===== src/rtl/prio_arb_pkg.sv =====
// rtl/prio_arb_pkg.sv - shared types and helpers for the prio_arb priority arbiter
package prio_arb_pkg;

   // Widest request vector the arbiter supports; the helper works on this width.
   localparam int MAX_N = 64;

   typedef enum logic {
      ARB_IDLE  = 1'b0,
      ARB_GRANT = 1'b1
   } arb_state_e;

   // Highest set bit index of vec; returns 0 when vec is all-zero (callers
   // must qualify the result with |vec).
   function automatic logic [5:0] prio_idx(input logic [MAX_N-1:0] vec);
      logic [5:0] r;
      r = '0;
      for (int i = 0; i < MAX_N; i++) begin
         if (vec[i]) r = 6'(i);
      end
      return r;
   endfunction

endpackage


===== src/rtl/prio_arb_pick.sv =====
// rtl/prio_arb_pick.sv - combinational N-wide winner search, fixed or rotating priority
module prio_arb_pick
   import prio_arb_pkg::*;
#(
   parameter int N  = 8,
   parameter int W  = $clog2(N),
   parameter bit RR = 1'b0
) (
   input  logic [N-1:0] req,
   input  logic [W-1:0] ptr,
   output logic         found,
   output logic [W-1:0] idx
);

   int               base;
   int               j;
   int               sum;
   logic [MAX_N-1:0] rot;
   logic [5:0]       k;

   // Rotate req so the lowest-priority line lands in bit 0, take the highest
   // set bit, then rotate the index back. Rotating mode puts ptr itself
   // lowest (search starts at ptr-1); fixed mode is driven with ptr = N-1 and
   // starts the rotation at ptr+1 = 0, which is plain MSB-first priority.
   always_comb begin
      base = int'(ptr);
      if (!RR) base = base + 1;
      if (base >= N) base = base - N;
      rot = '0;
      j   = 0;
      for (int i = 0; i < N; i++) begin
         j = base + i;
         if (j >= N) j = j - N;
         rot[i] = req[j];
      end
      k   = prio_idx(rot);
      sum = base + int'(k);
      if (sum >= N) sum = sum - N;
      idx   = W'(sum);
      found = |req;
   end

endmodule


===== src/rtl/prio_arb.sv =====
// rtl/prio_arb.sv - registered N-way priority arbiter with sticky grant; PRIO_ARB_ROUND_ROBIN_EN selects rotating priority
module prio_arb
   import prio_arb_pkg::*;
#(
   parameter  int N = 8,
   localparam int W = $clog2(N)
) (
   input  logic         clk,
   input  logic         rst_n,
   input  logic         en,
   input  logic [N-1:0] req,
   input  logic         ack,
   output logic         gnt_vld,
   output logic [W-1:0] gnt_idx,
   output logic [N-1:0] gnt_oh,
   output logic         none
);

   arb_state_e   state, state_nxt;
   logic [W-1:0] idx_nxt;
   logic [N-1:0] oh_nxt;
   logic         none_nxt;
   logic         latch;
   logic         pick_found;
   logic [W-1:0] pick_idx;
   logic [W-1:0] ptr;

`ifdef PRIO_ARB_ROUND_ROBIN_EN
   localparam bit RR = 1'b1;

   // Last granted index; its line becomes lowest priority for the next search.
   always_ff @(posedge clk) begin
      if (!rst_n)     ptr <= W'(N-1);
      else if (latch) ptr <= pick_idx;
   end
`else
   localparam bit RR = 1'b0;

   assign ptr = W'(N-1);
`endif

   prio_arb_pick #(.N(N), .W(W), .RR(RR)) u_pick (
      .req   (req),
      .ptr   (ptr),
      .found (pick_found),
      .idx   (pick_idx)
   );

   assign gnt_vld = (state == ARB_GRANT);

   // Next-state and grant-register values; a grant is frozen until acked,
   // and an ack with pending requests re-arbitrates without a bubble.
   always_comb begin
      state_nxt = state;
      idx_nxt   = gnt_idx;
      oh_nxt    = gnt_oh;
      none_nxt  = none;
      latch     = 1'b0;
      case (state)
         ARB_IDLE: begin
            none_nxt = ~|req;
            if (en && pick_found) latch = 1'b1;
         end
         ARB_GRANT: begin
            if (ack) begin
               none_nxt = ~|req;
               if (en && pick_found) begin
                  latch = 1'b1;
               end else begin
                  state_nxt = ARB_IDLE;
                  oh_nxt    = '0;
               end
            end
         end
         default: state_nxt = ARB_IDLE;
      endcase
      if (latch) begin
         state_nxt = ARB_GRANT;
         idx_nxt   = pick_idx;
         oh_nxt    = {{(N-1){1'b0}}, 1'b1} << pick_idx;
      end
   end

   // State and grant registers; reset aborts any grant in flight.
   always_ff @(posedge clk) begin
      if (!rst_n) begin
         state   <= ARB_IDLE;
         gnt_idx <= '0;
         gnt_oh  <= '0;
         none    <= 1'b1;
      end else begin
         state   <= state_nxt;
         gnt_idx <= idx_nxt;
         gnt_oh  <= oh_nxt;
         none    <= none_nxt;
      end
   end

endmodule

===== config.mk =====
export PLATFORM = ihp-sg13g2
export DESIGN_NAME = prio_arb
export DESIGN_NICKNAME = d
export VERILOG_FILES = /design/src/rtl/prio_arb_pkg.sv /design/src/rtl/prio_arb_pick.sv /design/src/rtl/prio_arb.sv
export SDC_FILE = /design/constraint.sdc
export NUM_CORES = 1
export LEC_CHECK = 0
export BUFFER_PORTS_ARGS = -buffer_cell sg13g2_buf_4
export CORE_MARGIN = 35
export CORE_UTILIZATION = 59
export CTS_BUF_LIST = sg13g2_buf_2 sg13g2_buf_4 sg13g2_buf_8
export DETAILED_ROUTE_END_ITERATION = 7
export HOLD_SLACK_MARGIN = 0.06
export PLACE_DENSITY_LB_ADDON = 0.08
export SYNTH_ARGS = -nofsm -noshare
export SYNTH_HDL_FRONTEND = slang
export SYNTH_HIERARCHICAL = 1
export SYNTH_SLANG_ARGS = --single-unit

===== constraint.sdc =====
create_clock -name clk -period 1.9 [get_ports clk]
set_input_delay 0.475 -clock clk [delete_from_list [all_inputs] [get_ports clk]]
set_output_delay 0.475 -clock clk [all_outputs]
set_load 0.02 [all_outputs]

==> results of run 1 <==
critical path, stage by stage:
cell and delay (ns):
sg13g2_buf_4 0.06, sg13g2_mux4_1 0.22, sg13g2_mux2_1 0.14, sg13g2_nand3b_1 0.16, sg13g2_nand2_1 0.07, sg13g2_o21ai_1 0.07, sg13g2_xnor2_1 0.12, sg13g2_xnor2_1 0.11
sg13g2_nor2b_1 0.15, sg13g2_nand4_1 0.14, sg13g2_a21oi_1 0.09
flip-flops by register name (all words and copies together) (netlist names):
| register | count |
|---|---|
| gnt_vld | 1 |
| gnt_idx | 3 |
| gnt_oh | 8 |
| none | 1 |
placed cells by master, fill, tap and decap left out:
cell / count
sg13g2_nor4_2: 1
sg13g2_buf_2: 3
sg13g2_o21ai_1: 9
sg13g2_dfrbpq_1: 13
sg13g2_a221oi_1: 1
sg13g2_a21o_1: 2
sg13g2_nor3_1: 2
sg13g2_mux2_1: 7
sg13g2_nand2b_2: 1
sg13g2_buf_1: 10
sg13g2_inv_1: 8
sg13g2_tiehi: 17
sg13g2_nand2_1: 6
sg13g2_nor2_1: 9
sg13g2_a21oi_1: 17
sg13g2_or2_1: 1
sg13g2_mux4_1: 6
sg13g2_and2_2: 1
sg13g2_xor2_1: 2
sg13g2_nand2b_1: 7
sg13g2_a22oi_1: 5
sg13g2_xnor2_1: 3
sg13g2_nand3b_1: 2
sg13g2_nand2_2: 1
sg13g2_nand3_1: 13
sg13g2_buf_4: 24
sg13g2_nor2b_1: 10
sg13g2_nand4_1: 9
sg13g2_and2_1: 3
sg13g2_nor3_2: 1
sg13g2_nor4_1: 4
logic make-up after synthesis:
group,count (synthesis),share of synthesized area
AO/OA/AOI/OAI,34,0.1438
XOR/XNOR,5,0.03162
buffers and inverters,16,0.09408
flip-flops,13,0.2775
multiplexers,13,0.1550
other,1,0.003162
AND/OR/NAND/NOR,71,0.2949
cell type report:
cell class                 count  area, sq um  share of cell area
multi-input combinational    123         1435              0.5341
sequential                    13        636.9              0.2370
timing repair buffer          34        420.9              0.1567
tie                           17        123.4             0.04591
inverter                       7        38.10             0.01418
clock buffer                   3        27.22             0.01013
clock inverter                 1        5.443            0.002026
report_power, final:
part	internal (W)	switching, W
combinational	0.000107	0.000122
clock	0.0000334	0.0000574
sequential	0.000391	0.00000813
total	0.000531	0.000188
worst min-delay path by stage:
| stage | from | endpoint | slack [ns] | depth (start not counted) |
|---|---|---|---|---|
| after global placement | gnt_oh[7] | gnt_oh[7] | 0.29 | 2 |
| after detailed placement | gnt_oh[3] | gnt_oh[3] | 0.30 | 2 |
| final | gnt_oh[2] | gnt_oh[2] | 0.32 | 2 |
| after global routing | gnt_oh[7] | gnt_oh[7] | 0.34 | 2 |
| after floorplan | gnt_oh[0] | gnt_oh[0] | 0.33 | 2 |
| after CTS | gnt_oh[3] | gnt_oh[3] | 0.32 | 2 |
routing by layer:
metal,GRT usage,vias to the layer above
Metal4,0,0
Metal5,0,-
Metal1,-,650
Metal3,0.06221,35
Metal2,0.09033,561
per-stage QoR:
| step | hold WS [ns] | cells |
|---|---|---|
| floorplan | 0.3347 | 169 |
| global placement | 0.2929 | 194 |
| detailed placement | 0.3006 | 194 |
| CTS | 0.3200 | 198 |
| global route | 0.3371 | 198 |
| finish | 0.3166 | 198 |
==> results.txt, run 1 <==
----------------------------------------------------
[Timing]
  Pins over their fanout limit ... 0
  Final worst path period share ... 0.9300
  Unrepaired setup endpoints after global routing ... false
  Count of endpoints failing hold in the final timing report ... 0
  Transition at the pin with the smallest max-transition slack ... 0.2901 ns
  Final critical delay including setup and external delays ... 1.767 ns
  Max-slew headroom at the worst pin ... 0.8843
  Max Fclk ... 565.9 MHz
  Final setup slack of the worst path ... 0.1330 ns
  Fin Setup TNS ... 0 ns
  Number of failing setup endpoints in the final timing report ... 0
  Final max-slew violation count ... 0
  Worst Skew ... 0.01268 ns

[Setup path]
  Largest fanout on the critical path ... 3
  Crit. End Element ... flop
  Type of element launching the critical path ... input pin
  Startpoint of the most critical setup path ... req[5]
  Worst reg2reg startpoint ... gnt_vld
  Critical path destination ... gnt_oh[2]
  Required time worst endpoint ... 1.95 ns
  FF-to-FF path depth ... 4
  End of the worst register-to-register path ... gnt_oh[2]
  Data arrival at the endpoint of the critical path ... 1.82 ns
  Class of the most critical setup path ... in2reg
  Internal reg-to-reg setup slack ... 1.01 ns

[Clocking]
  Post-CTS clock slew at the launch and capture registers of the worst setup and hold paths ... 0.07 ns
  Post-cts hold buffer count ... 0
  CTS Buf Count ... 3
  Root Buffer ... sg13g2_buf_2
  Post-CTS Resized ... 0
  Setup Buffers After CTS ... 0
  CTS Buffer Depth ... 2
  Total number of clock tree sinks ... 13
  CTS tree ... done
  Clock latency of the later-clocked register in the worst-skew pair ... 0.18 ns
  Depth of the CTS H-tree ... 1

[Global routing]
  Total routing usage reported by global routing ... 0.03744
  Grt total ovfl ... 0
  Antenna violations before repair ... 0
  Global-route wire length before repair ... 7646 microns
  Number of global-route vias before repair ... 1243
  Largest net degree at the start of global routing ... 20

[Logic synthesis]
  Post-synth design cell area ... 0.002295 sq mm
  Synthesis warning total ... 4
  Cell accounting for the most synthesized area ... sg13g2_dfrbpq_1
  Most repeated cell in the gate-level netlist after synthesis ... sg13g2_a21oi_1
  Average size of a mapped cell ... 15.00 sq um
  Number of storage elements in the synthesis netlist ... 13
  Synth top area share ... 0.2775
  Synth top cells by count ... 17 x sg13g2_a21oi_1, 13 x sg13g2_dfrbpq_1, 13 x sg13g2_nand3_1, 10 x sg13g2_nor2b_1
  Post-Syn Instances ... 153
  Primary flip-flop cell chosen by synthesis mapping ... sg13g2_dfrbpq_1
  Distinct cell type count after synthesis ... 33
  Sequential fraction of the synthesis area ... 0.2775
  Cells taking the most area after synthesis ... sg13g2_dfrbpq_1 28%, sg13g2_mux4_1 10%, sg13g2_a21oi_1 6.7%

[Final layout]
  Fin area ... 0.002687 sq mm
  Fillers ... 153
  Final core utilization ... 0.7654
  Number of nets in the layout ... 211
  Antenna diode count ... 0
  Area Growth Syn to Fin ... 17.08%
  Share of final-layout standard cells stronger than drive strength 1 ... 0.1616

[Routing]
  Via total after detailed routing ... 1246
  Drt total wl ... 4939 microns
  Initial DRC Count ... 113
  Wire length per cell after detailed routing ... 24.94 microns
  Top layer reached by signal wires ... Metal4
  Detailed-router iteration count before antenna repair ... 4
  Detailed-routed wire length on Metal4 ... 87 microns
  Routed via count divided by cell count ... 6.293
  Metal3 wire length ... 2330 microns
  Antenna-violating nets left ... 0
  Wire length on Metal2 ... 2521 microns
  Drt drc ... 0

[Pwr]
  Total design power ... 0.0007187 W
  Leakage power ... 70.00 nW
  Maximum vdd ir drop ... 2.572 mV
  Power Density ... 267.4 mW/mm^2

[Placed design]
  Quantity of I/O buffers inserted on ports ... 24
  Dpl ws ... -0.02960 ns
  HPWL after DPL ... 4100 microns
  Post-placement cell area ... 0.002654 sq mm
  Weighted congestion reported at the end of routability-driven placement ... 0.5091

[Min path]
  Worst hold path class ... reg2reg

[Floorplanning]
  Starting utilization of the core area ... 0.6537
  Die boundary width ... 132.4 microns
  Well-tap cell count ... 0
  Total die area ... 0.01752 sq mm
  Boundary pin count ... 25
  Core ar. ... 0.003511 sq mm
  Die outline height ... 132.4 microns
  Std-Cell Rows ... 15

[Job]
  Max-cap viol count ... 0

[Run status]
  Run status ... complete, no violations

----------------------------------------------------
Power figures use the tool's default switching activity.
==> run 2: changes to the inputs <==
Settings changed: CORE_UTILIZATION 59 to 55.
==> results.txt, run 2 (synthesized netlist as in run 1, its figures left out) <==
----------------------------------------------------
[Routing]
  Drt drc ... 0 (unchanged)
  Routed via count divided by cell count ... 6.212 (-1.3%)
  Antenna-violating nets left ... 0 (unchanged)
  Initial DRC Count ... 86 (-24%)
  Drt total wl ... 4937 microns (about the same)
  Wire length per cell after detailed routing ... 24.32 microns (-2.5%)
  Via total after detailed routing ... 1261 (+1.2%)
  Detailed-router iteration count before antenna repair ... 4 (unchanged)

[Final layout]
  Number of nets in the layout ... 216 (+2.4%)
  Antenna diode count ... 0 (unchanged)
  Top flop regs ... gnt_oh x8, gnt_idx x3
  Area Growth Syn to Fin ... 18.66%
  Leading cell type in the layout, fill and taps excluded ... sg13g2_buf_4
  Top library cells by usage in the layout, fill and taps aside ... 24 x sg13g2_buf_4, 17 x sg13g2_a21oi_1, 17 x sg13g2_tiehi, 15 x sg13g2_buf_1
  Flip-flop count of the largest register after layout ... 8 (unchanged)
  Post-layout instance count excluding filler cells ... 203 (+2.5%)
  Fillers ... 198 (+29%)
  Register ranked first by flip-flop count ... gnt_oh
  Final core utilization ... 0.7001 (-0.06528)
  Share of final-layout standard cells stronger than drive strength 1 ... 0.1576 (-0.003981)

[Floorplanning]
  Boundary pin count ... 25 (unchanged)
  Starting utilization of the core area ... 0.5900 (-0.06373)
  Total die area ... 0.01812 sq mm (+3.4%)
  Die boundary width ... 134.6 microns (+1.7%)
  Die outline height ... 134.6 microns (+1.7%)
  Core ar. ... 0.003890 sq mm (+11%)
  Well-tap cell count ... 0 (unchanged)
  Std-Cell Rows ... 16 (+1)

[Timing]
  Pins over their fanout limit ... 0 (unchanged)
  Number of failing setup endpoints in the final timing report ... 0 (unchanged)
  Worst Skew ... 0.001563 ns (-0.01112 ns)
  Final critical delay including setup and external delays ... 1.771 ns (+0.004454 ns)
  Final max-slew violation count ... 0 (unchanged)
  Transition at the pin with the smallest max-transition slack ... 0.2884 ns (-0.001732 ns)
  Max-slew headroom at the worst pin ... 0.8850 (about the same)
  Count of endpoints failing hold in the final timing report ... 0 (unchanged)
  Max Fclk ... 564.5 MHz (-0.25%)
  Unrepaired setup endpoints after global routing ... false
  Final worst path period share ... 0.9324 (+0.002344)

[Setup path]
  Worst reg2reg startpoint ... gnt_vld
  Startpoint of the most critical setup path ... req[5]
  WP depth ... 11 (unchanged)
  Cell type group with the largest total delay on the critical path ... simple AND/OR/NAND/NOR gates
  Class of the most critical setup path ... in2reg
  Most numerous cell on the critical path ... sg13g2_xnor2_1
  End of the worst register-to-register path ... gnt_oh[1]
  Data arrival at the endpoint of the critical path ... 1.82 ns (about the same)
  Critical path cell sequence ... buf_4 -> mux4_1 -> mux2_1 -> nand3b_1 -> nand2_1 -> o21ai_1 -> xnor2_1 -> xnor2_1 -> nor2b_1 -> nand4_1 -> a21oi_1
  Critical path destination ... gnt_oh[6]
  FF-to-FF path depth ... 4 (unchanged)
  Crit. End Element ... flop
  Largest fanout on the critical path ... 4 (+1)
  Required time worst endpoint ... 1.95 ns (about the same)
  Biggest cell delay along the critical path ... 0.21 ns (about the same)
  Count of buffer and inverter cells on the critical path ... 1 (unchanged)
  Worst path slowest cell ... sg13g2_mux4_1
  Type of element launching the critical path ... input pin
  Internal reg-to-reg setup slack ... 1.04 ns (+0.03 ns)

[Clocking]
  Post-CTS clock slew at the launch and capture registers of the worst setup and hold paths ... 0.07 ns (about the same)
  Total number of clock tree sinks ... 13 (unchanged)
  Clock latency of the later-clocked register in the worst-skew pair ... 0.17 ns (about the same)
  Setup Buffers After CTS ... 0 (unchanged)
  Post-cts hold buffer count ... 0 (unchanged)
  Root Buffer ... sg13g2_buf_2
  Depth of the CTS H-tree ... 1 (unchanged)
  CTS tree ... done
  CTS Buf Count ... 3 (unchanged)
  CTS Buffer Depth ... 2 (unchanged)
  Post-CTS Resized ... 0 (unchanged)

[Global routing]
  Largest net degree at the start of global routing ... 20 (unchanged)
  Number of global-route vias before repair ... 1282 (+3.1%)
  Antenna violations before repair ... 0 (unchanged)
  Total routing usage reported by global routing ... 0.03697 (-0.0004716)
  Global-route wire length before repair ... 7869 microns (+2.9%)
  Grt total ovfl ... 0 (unchanged)

[Placed design]
  Quantity of I/O buffers inserted on ports ... 24 (unchanged)
  Placed cell count ... 199 (+2.6%)
  Weighted congestion reported at the end of routability-driven placement ... 0.5074 (-0.33%)
  HPWL after DPL ... 4105 microns (+0.12%)

[Job]
  Max-cap viol count ... 0 (unchanged)

[Pwr]
  Maximum vdd ir drop ... 1.437 mV (-44%)
  Power Density ... 264.1 mW/mm^2 (-1.2%)
  Leakage power ... 88.35 nW (+26%)

[Run status]
  Run status ... complete, no violations

[Min path]
  Worst hold path class ... reg2reg

----------------------------------------------------
-- run 2: cell count changes in the layout (fill, tap and decap cells not counted) --
cell	change
sg13g2_buf_1	+5
-- run 2: worst min-delay path by stage --
stage | cells after the start | slack [ns] | to | startpoint
2_1_floorplan | 2 | 0.33 | gnt_oh[0] | gnt_oh[0]
3_3_place_gp | 2 | 0.29 | gnt_oh[0] | gnt_oh[0]
3_5_place_dp | 2 | 0.30 | gnt_oh[7] | gnt_oh[7]
4_1_cts | 2 | 0.32 | gnt_oh[7] | gnt_oh[7]
5_1_grt | 2 | 0.34 | gnt_oh[7] | gnt_oh[7]
6_report | 2 | 0.32 | gnt_oh[7] | gnt_oh[7]
-- run 2: metrics by stage --
stage	setup WS, ns	hold WS, ns	TNS (ns)	power [W]	instance area [sq um]
finish	0.1285	0.3206	0	0.0007194	2723
global route	0.02741	0.3420	0	0.0007526	2723
CTS	0.1537	0.3214	0	0.0007184	2723
detailed placement	-0.02975	0.2994	-0.09609	0.0006349	2691
global placement	0.01127	0.2949	0	0.0006291	2691
floorplan	0.1148	0.3347	0	0.0005664	2411
-- run 2: where the power goes --
group	switching, W	total (W)	internal [W]
Combinational	0.000125	0.000235	0.000110
Sequential	0.00000740	0.000399	0.000392
Clock	0.0000522	0.0000856	0.0000333
-- run 2: cell type report --
class | count | area, sq um | area share
clock inverters | 1 | 5.443 | 0.001999
clock buffers | 3 | 27.22 | 0.009993
flip-flops and latches | 13 | 636.9 | 0.2338
tie cells | 17 | 123.4 | 0.04530
inverters | 7 | 38.10 | 0.01399
repair buffers | 39 | 457.2 | 0.1679
multi-input cells | 123 | 1435 | 0.5270
-- run 2: layer usage --
metal   up-vias  global-route usage  wire, microns
Metal4        0                   0            152
Metal3       29             0.05705           2184
Metal2      575             0.09487           2600
Metal1      657                   -              -
Metal5        -                   0              0
-- run 2: tightest hold or removal path, cell delays in order (launching register included) --
cell and delay [ns]:
sg13g2_dfrbpq_1 0.20, sg13g2_nand3_1 0.04, sg13g2_a21oi_1 0.05
==> run 3: changes to the inputs <==
Clock period 1.9 ns to 1.75 ns, I/O delays scaled along.
==> results.txt, run 3 (synthesized netlist as in run 1, its figures left out) <==
----------------------------------------------------
[Timing]
  Pins over their fanout limit ... 0 (unchanged)
  Max Fclk ... 595.2 MHz
  Max-slew headroom at the worst pin ... 0.8825 (-0.002531)
  Worst Skew ... 0.001583 ns (+0.00001918 ns)
  Final critical delay including setup and external delays ... 1.680 ns
  Count of endpoints failing hold in the final timing report ... 0 (unchanged)
  Final max-slew violation count ... 0 (unchanged)
  Worst hold slack ... 0.3169 ns (-0.003659 ns)
  Number of failing setup endpoints in the final timing report ... 0 (unchanged)
  Final worst path period share ... 0.9600
  Unrepaired setup endpoints after global routing ... true
  Transition at the pin with the smallest max-transition slack ... 0.2947 ns (+0.006344 ns)
  Fin Setup TNS ... 0 ns (unchanged)

[Setup path]
  Required time worst endpoint ... 1.80 ns (-0.15 ns)
  FF-to-FF path depth ... 4 (unchanged)
  End of the worst register-to-register path ... gnt_oh[5]
  Type of element launching the critical path ... input pin
  Crit. End Element ... flop
  Internal reg-to-reg setup slack ... 0.90 ns (-0.14 ns)
  Largest fanout on the critical path ... 7 (+3)
  Data arrival at the endpoint of the critical path ... 1.73 ns (-0.09 ns)
  Worst reg2reg startpoint ... gnt_vld
  Class of the most critical setup path ... in2reg

[Routing]
  Routed via count divided by cell count ... 5.991 (-3.6%)
  Detailed-router iteration count before antenna repair ... 4 (unchanged)
  Drt total wl ... 5050 microns (+2.3%)
  Via total after detailed routing ... 1276 (+1.2%)
  Initial DRC Count ... 82 (-4.7%)
  Drt drc ... 0 (unchanged)
  Wire length per cell after detailed routing ... 23.71 microns (-2.5%)
  Antenna-violating nets left ... 0 (unchanged)

[Clocking]
  Post-CTS clock slew at the launch and capture registers of the worst setup and hold paths ... 0.07 ns (about the same)
  Setup Buffers After CTS ... 0 (unchanged)
  CTS Buf Count ... 3 (unchanged)
  CTS Buffer Depth ... 2 (unchanged)
  CTS tree ... done
  Clock latency of the later-clocked register in the worst-skew pair ... 0.17 ns (about the same)
  Depth of the CTS H-tree ... 1 (unchanged)
  Root Buffer ... sg13g2_buf_2
  Total number of clock tree sinks ... 13 (unchanged)

[Global routing]
  Total routing usage reported by global routing ... 0.03741 (+0.0004428)
  Grt total ovfl ... 0 (unchanged)
  Antenna violations before repair ... 0 (unchanged)
  Global-route wire length before repair ... 8035 microns (+2.1%)
  Number of global-route vias before repair ... 1341 (+4.6%)
  Largest net degree at the start of global routing ... 20 (unchanged)

[Run status]
  Run status ... complete, no violations

[Final layout]
  Flip-flop count of the largest register after layout ... 8 (unchanged)
  Area Growth Syn to Fin ... 24.11%
  Leading cell type in the layout, fill and taps excluded ... sg13g2_buf_4
  Fillers ... 192 (-3.0%)
  Top flop regs ... gnt_oh x8, gnt_idx x3
  Number of nets in the layout ... 226 (+4.6%)
  Antenna diode count ... 0 (unchanged)
  Top library cells by usage in the layout, fill and taps aside ... 23 x sg13g2_buf_4, 21 x sg13g2_buf_1, 17 x sg13g2_tiehi, 16 x sg13g2_a21oi_1
  Post-layout instance count excluding filler cells ... 213 (+4.9%)
  Share of final-layout standard cells stronger than drive strength 1 ... 0.1878 (+0.03016)
  Register ranked first by flip-flop count ... gnt_oh
  Final core utilization ... 0.7323 (+0.03218)

[Floorplanning]
  Well-tap cell count ... 0 (unchanged)
  Std-Cell Rows ... 16 (unchanged)
  Starting utilization of the core area ... 0.5900 (unchanged)
  Die boundary width ... 134.6 microns (unchanged)
  Die outline height ... 134.6 microns (unchanged)
  Core ar. ... 0.003890 sq mm (unchanged)
  Boundary pin count ... 25 (unchanged)
  Total die area ... 0.01812 sq mm (unchanged)

[Placed design]
  HPWL after DPL ... 4186 microns (+2.0%)
  Quantity of I/O buffers inserted on ports ... 24 (unchanged)
  Weighted congestion reported at the end of routability-driven placement ... 0.5045 (-0.57%)
  Placed cell count ... 209 (+5.0%)

[Min path]
  HP Start ... gnt_oh[0]
  Worst hold path class ... reg2reg
  Worst-case hold path end point ... gnt_oh[0]
  Hold Path Cell Cnt ... 2 (unchanged)

[Pwr]
  Leakage power ... 81.72 nW (-7.5%)
  Power Density ... 281.8 mW/mm^2 (+6.7%)
  Maximum vdd ir drop ... 2.126 mV (+48%)

[Job]
  Max-cap viol count ... 0 (unchanged)

----------------------------------------------------
## run 3: cell count changes in the layout (fill, tap and decap cells not counted), sizes merged
cell  previous run  this run
buf             42        52
## run 3: worst max-delay path, cell delays in order
cell            delay, ns
sg13g2_buf_16        0.06
sg13g2_buf_2         0.10
sg13g2_mux2_1        0.12
sg13g2_nor2_1        0.06
sg13g2_a21o_1        0.11
sg13g2_a22oi_1       0.07
sg13g2_nor2b_1       0.09
sg13g2_nor4_2        0.20
sg13g2_xnor2_1       0.16
sg13g2_inv_2         0.08
sg13g2_nand4_1       0.14
sg13g2_a21oi_1       0.09
## run 3: layout make-up
class,instances,area (sq um),share of cell area
clock inverters,1,5.443,0.001911
inverters,7,39.92,0.01401
flip-flops and latches,13,636.9,0.2236
clock buffers,3,27.22,0.009554
tie cells,17,123.4,0.04331
repair buffers,49,567.9,0.1994
multi-input cells,123,1448,0.5083
## run 3: how the worst max path moves through the flow
| stage | to | from | depth (start not counted) |
|---|---|---|---|
| floorplan | gnt_oh[6] | req[5] | 10 |
| global placement | gnt_oh[6] | req[5] | 11 |
| detailed placement | gnt_oh[2] | req[5] | 11 |
| CTS | gnt_oh[2] | req[5] | 11 |
| global route | gnt_oh[0] | req[5] | 12 |
| finish | gnt_oh[0] | req[5] | 12 |
## run 3: power by group
group | switching, W | internal (W) | total (W)
Combinational | 0.000141 | 0.000134 | 0.000275
Clock | 0.0000590 | 0.0000362 | 0.0000952
Sequential | 0.00000829 | 0.000425 | 0.000433
Total | 0.000208 | 0.000595 | 0.000803
## run 3: timing repair
| action | in CTS | in global routing |
|---|---|---|
| endpoints found under the setup margin | 0 | 8 |
| hold buffers | 0 | 0 |
| gates resized for setup | 0 | 8 |
## run 3: through the flow
stage	total power, W	cell area, sq um	setup slack, ns
5_1_grt	0.0008390	2849	-0.03534
3_5_place_dp	0.0006987	2767	-0.1156
4_1_cts	0.0007902	2800	0.06036
6_report	0.0008029	2849	0.06991
2_1_floorplan	0.0006149	2411	0.002320
3_3_place_gp	0.0006923	2767	-0.08053
## run 3: metal layers
layer	vias up	routed length, microns	GRT usage
Metal5	-	0	0
Metal4	0	118	0
Metal3	33	2164	0.06021
Metal2	567	2767	0.09287
Metal1	676	-	-
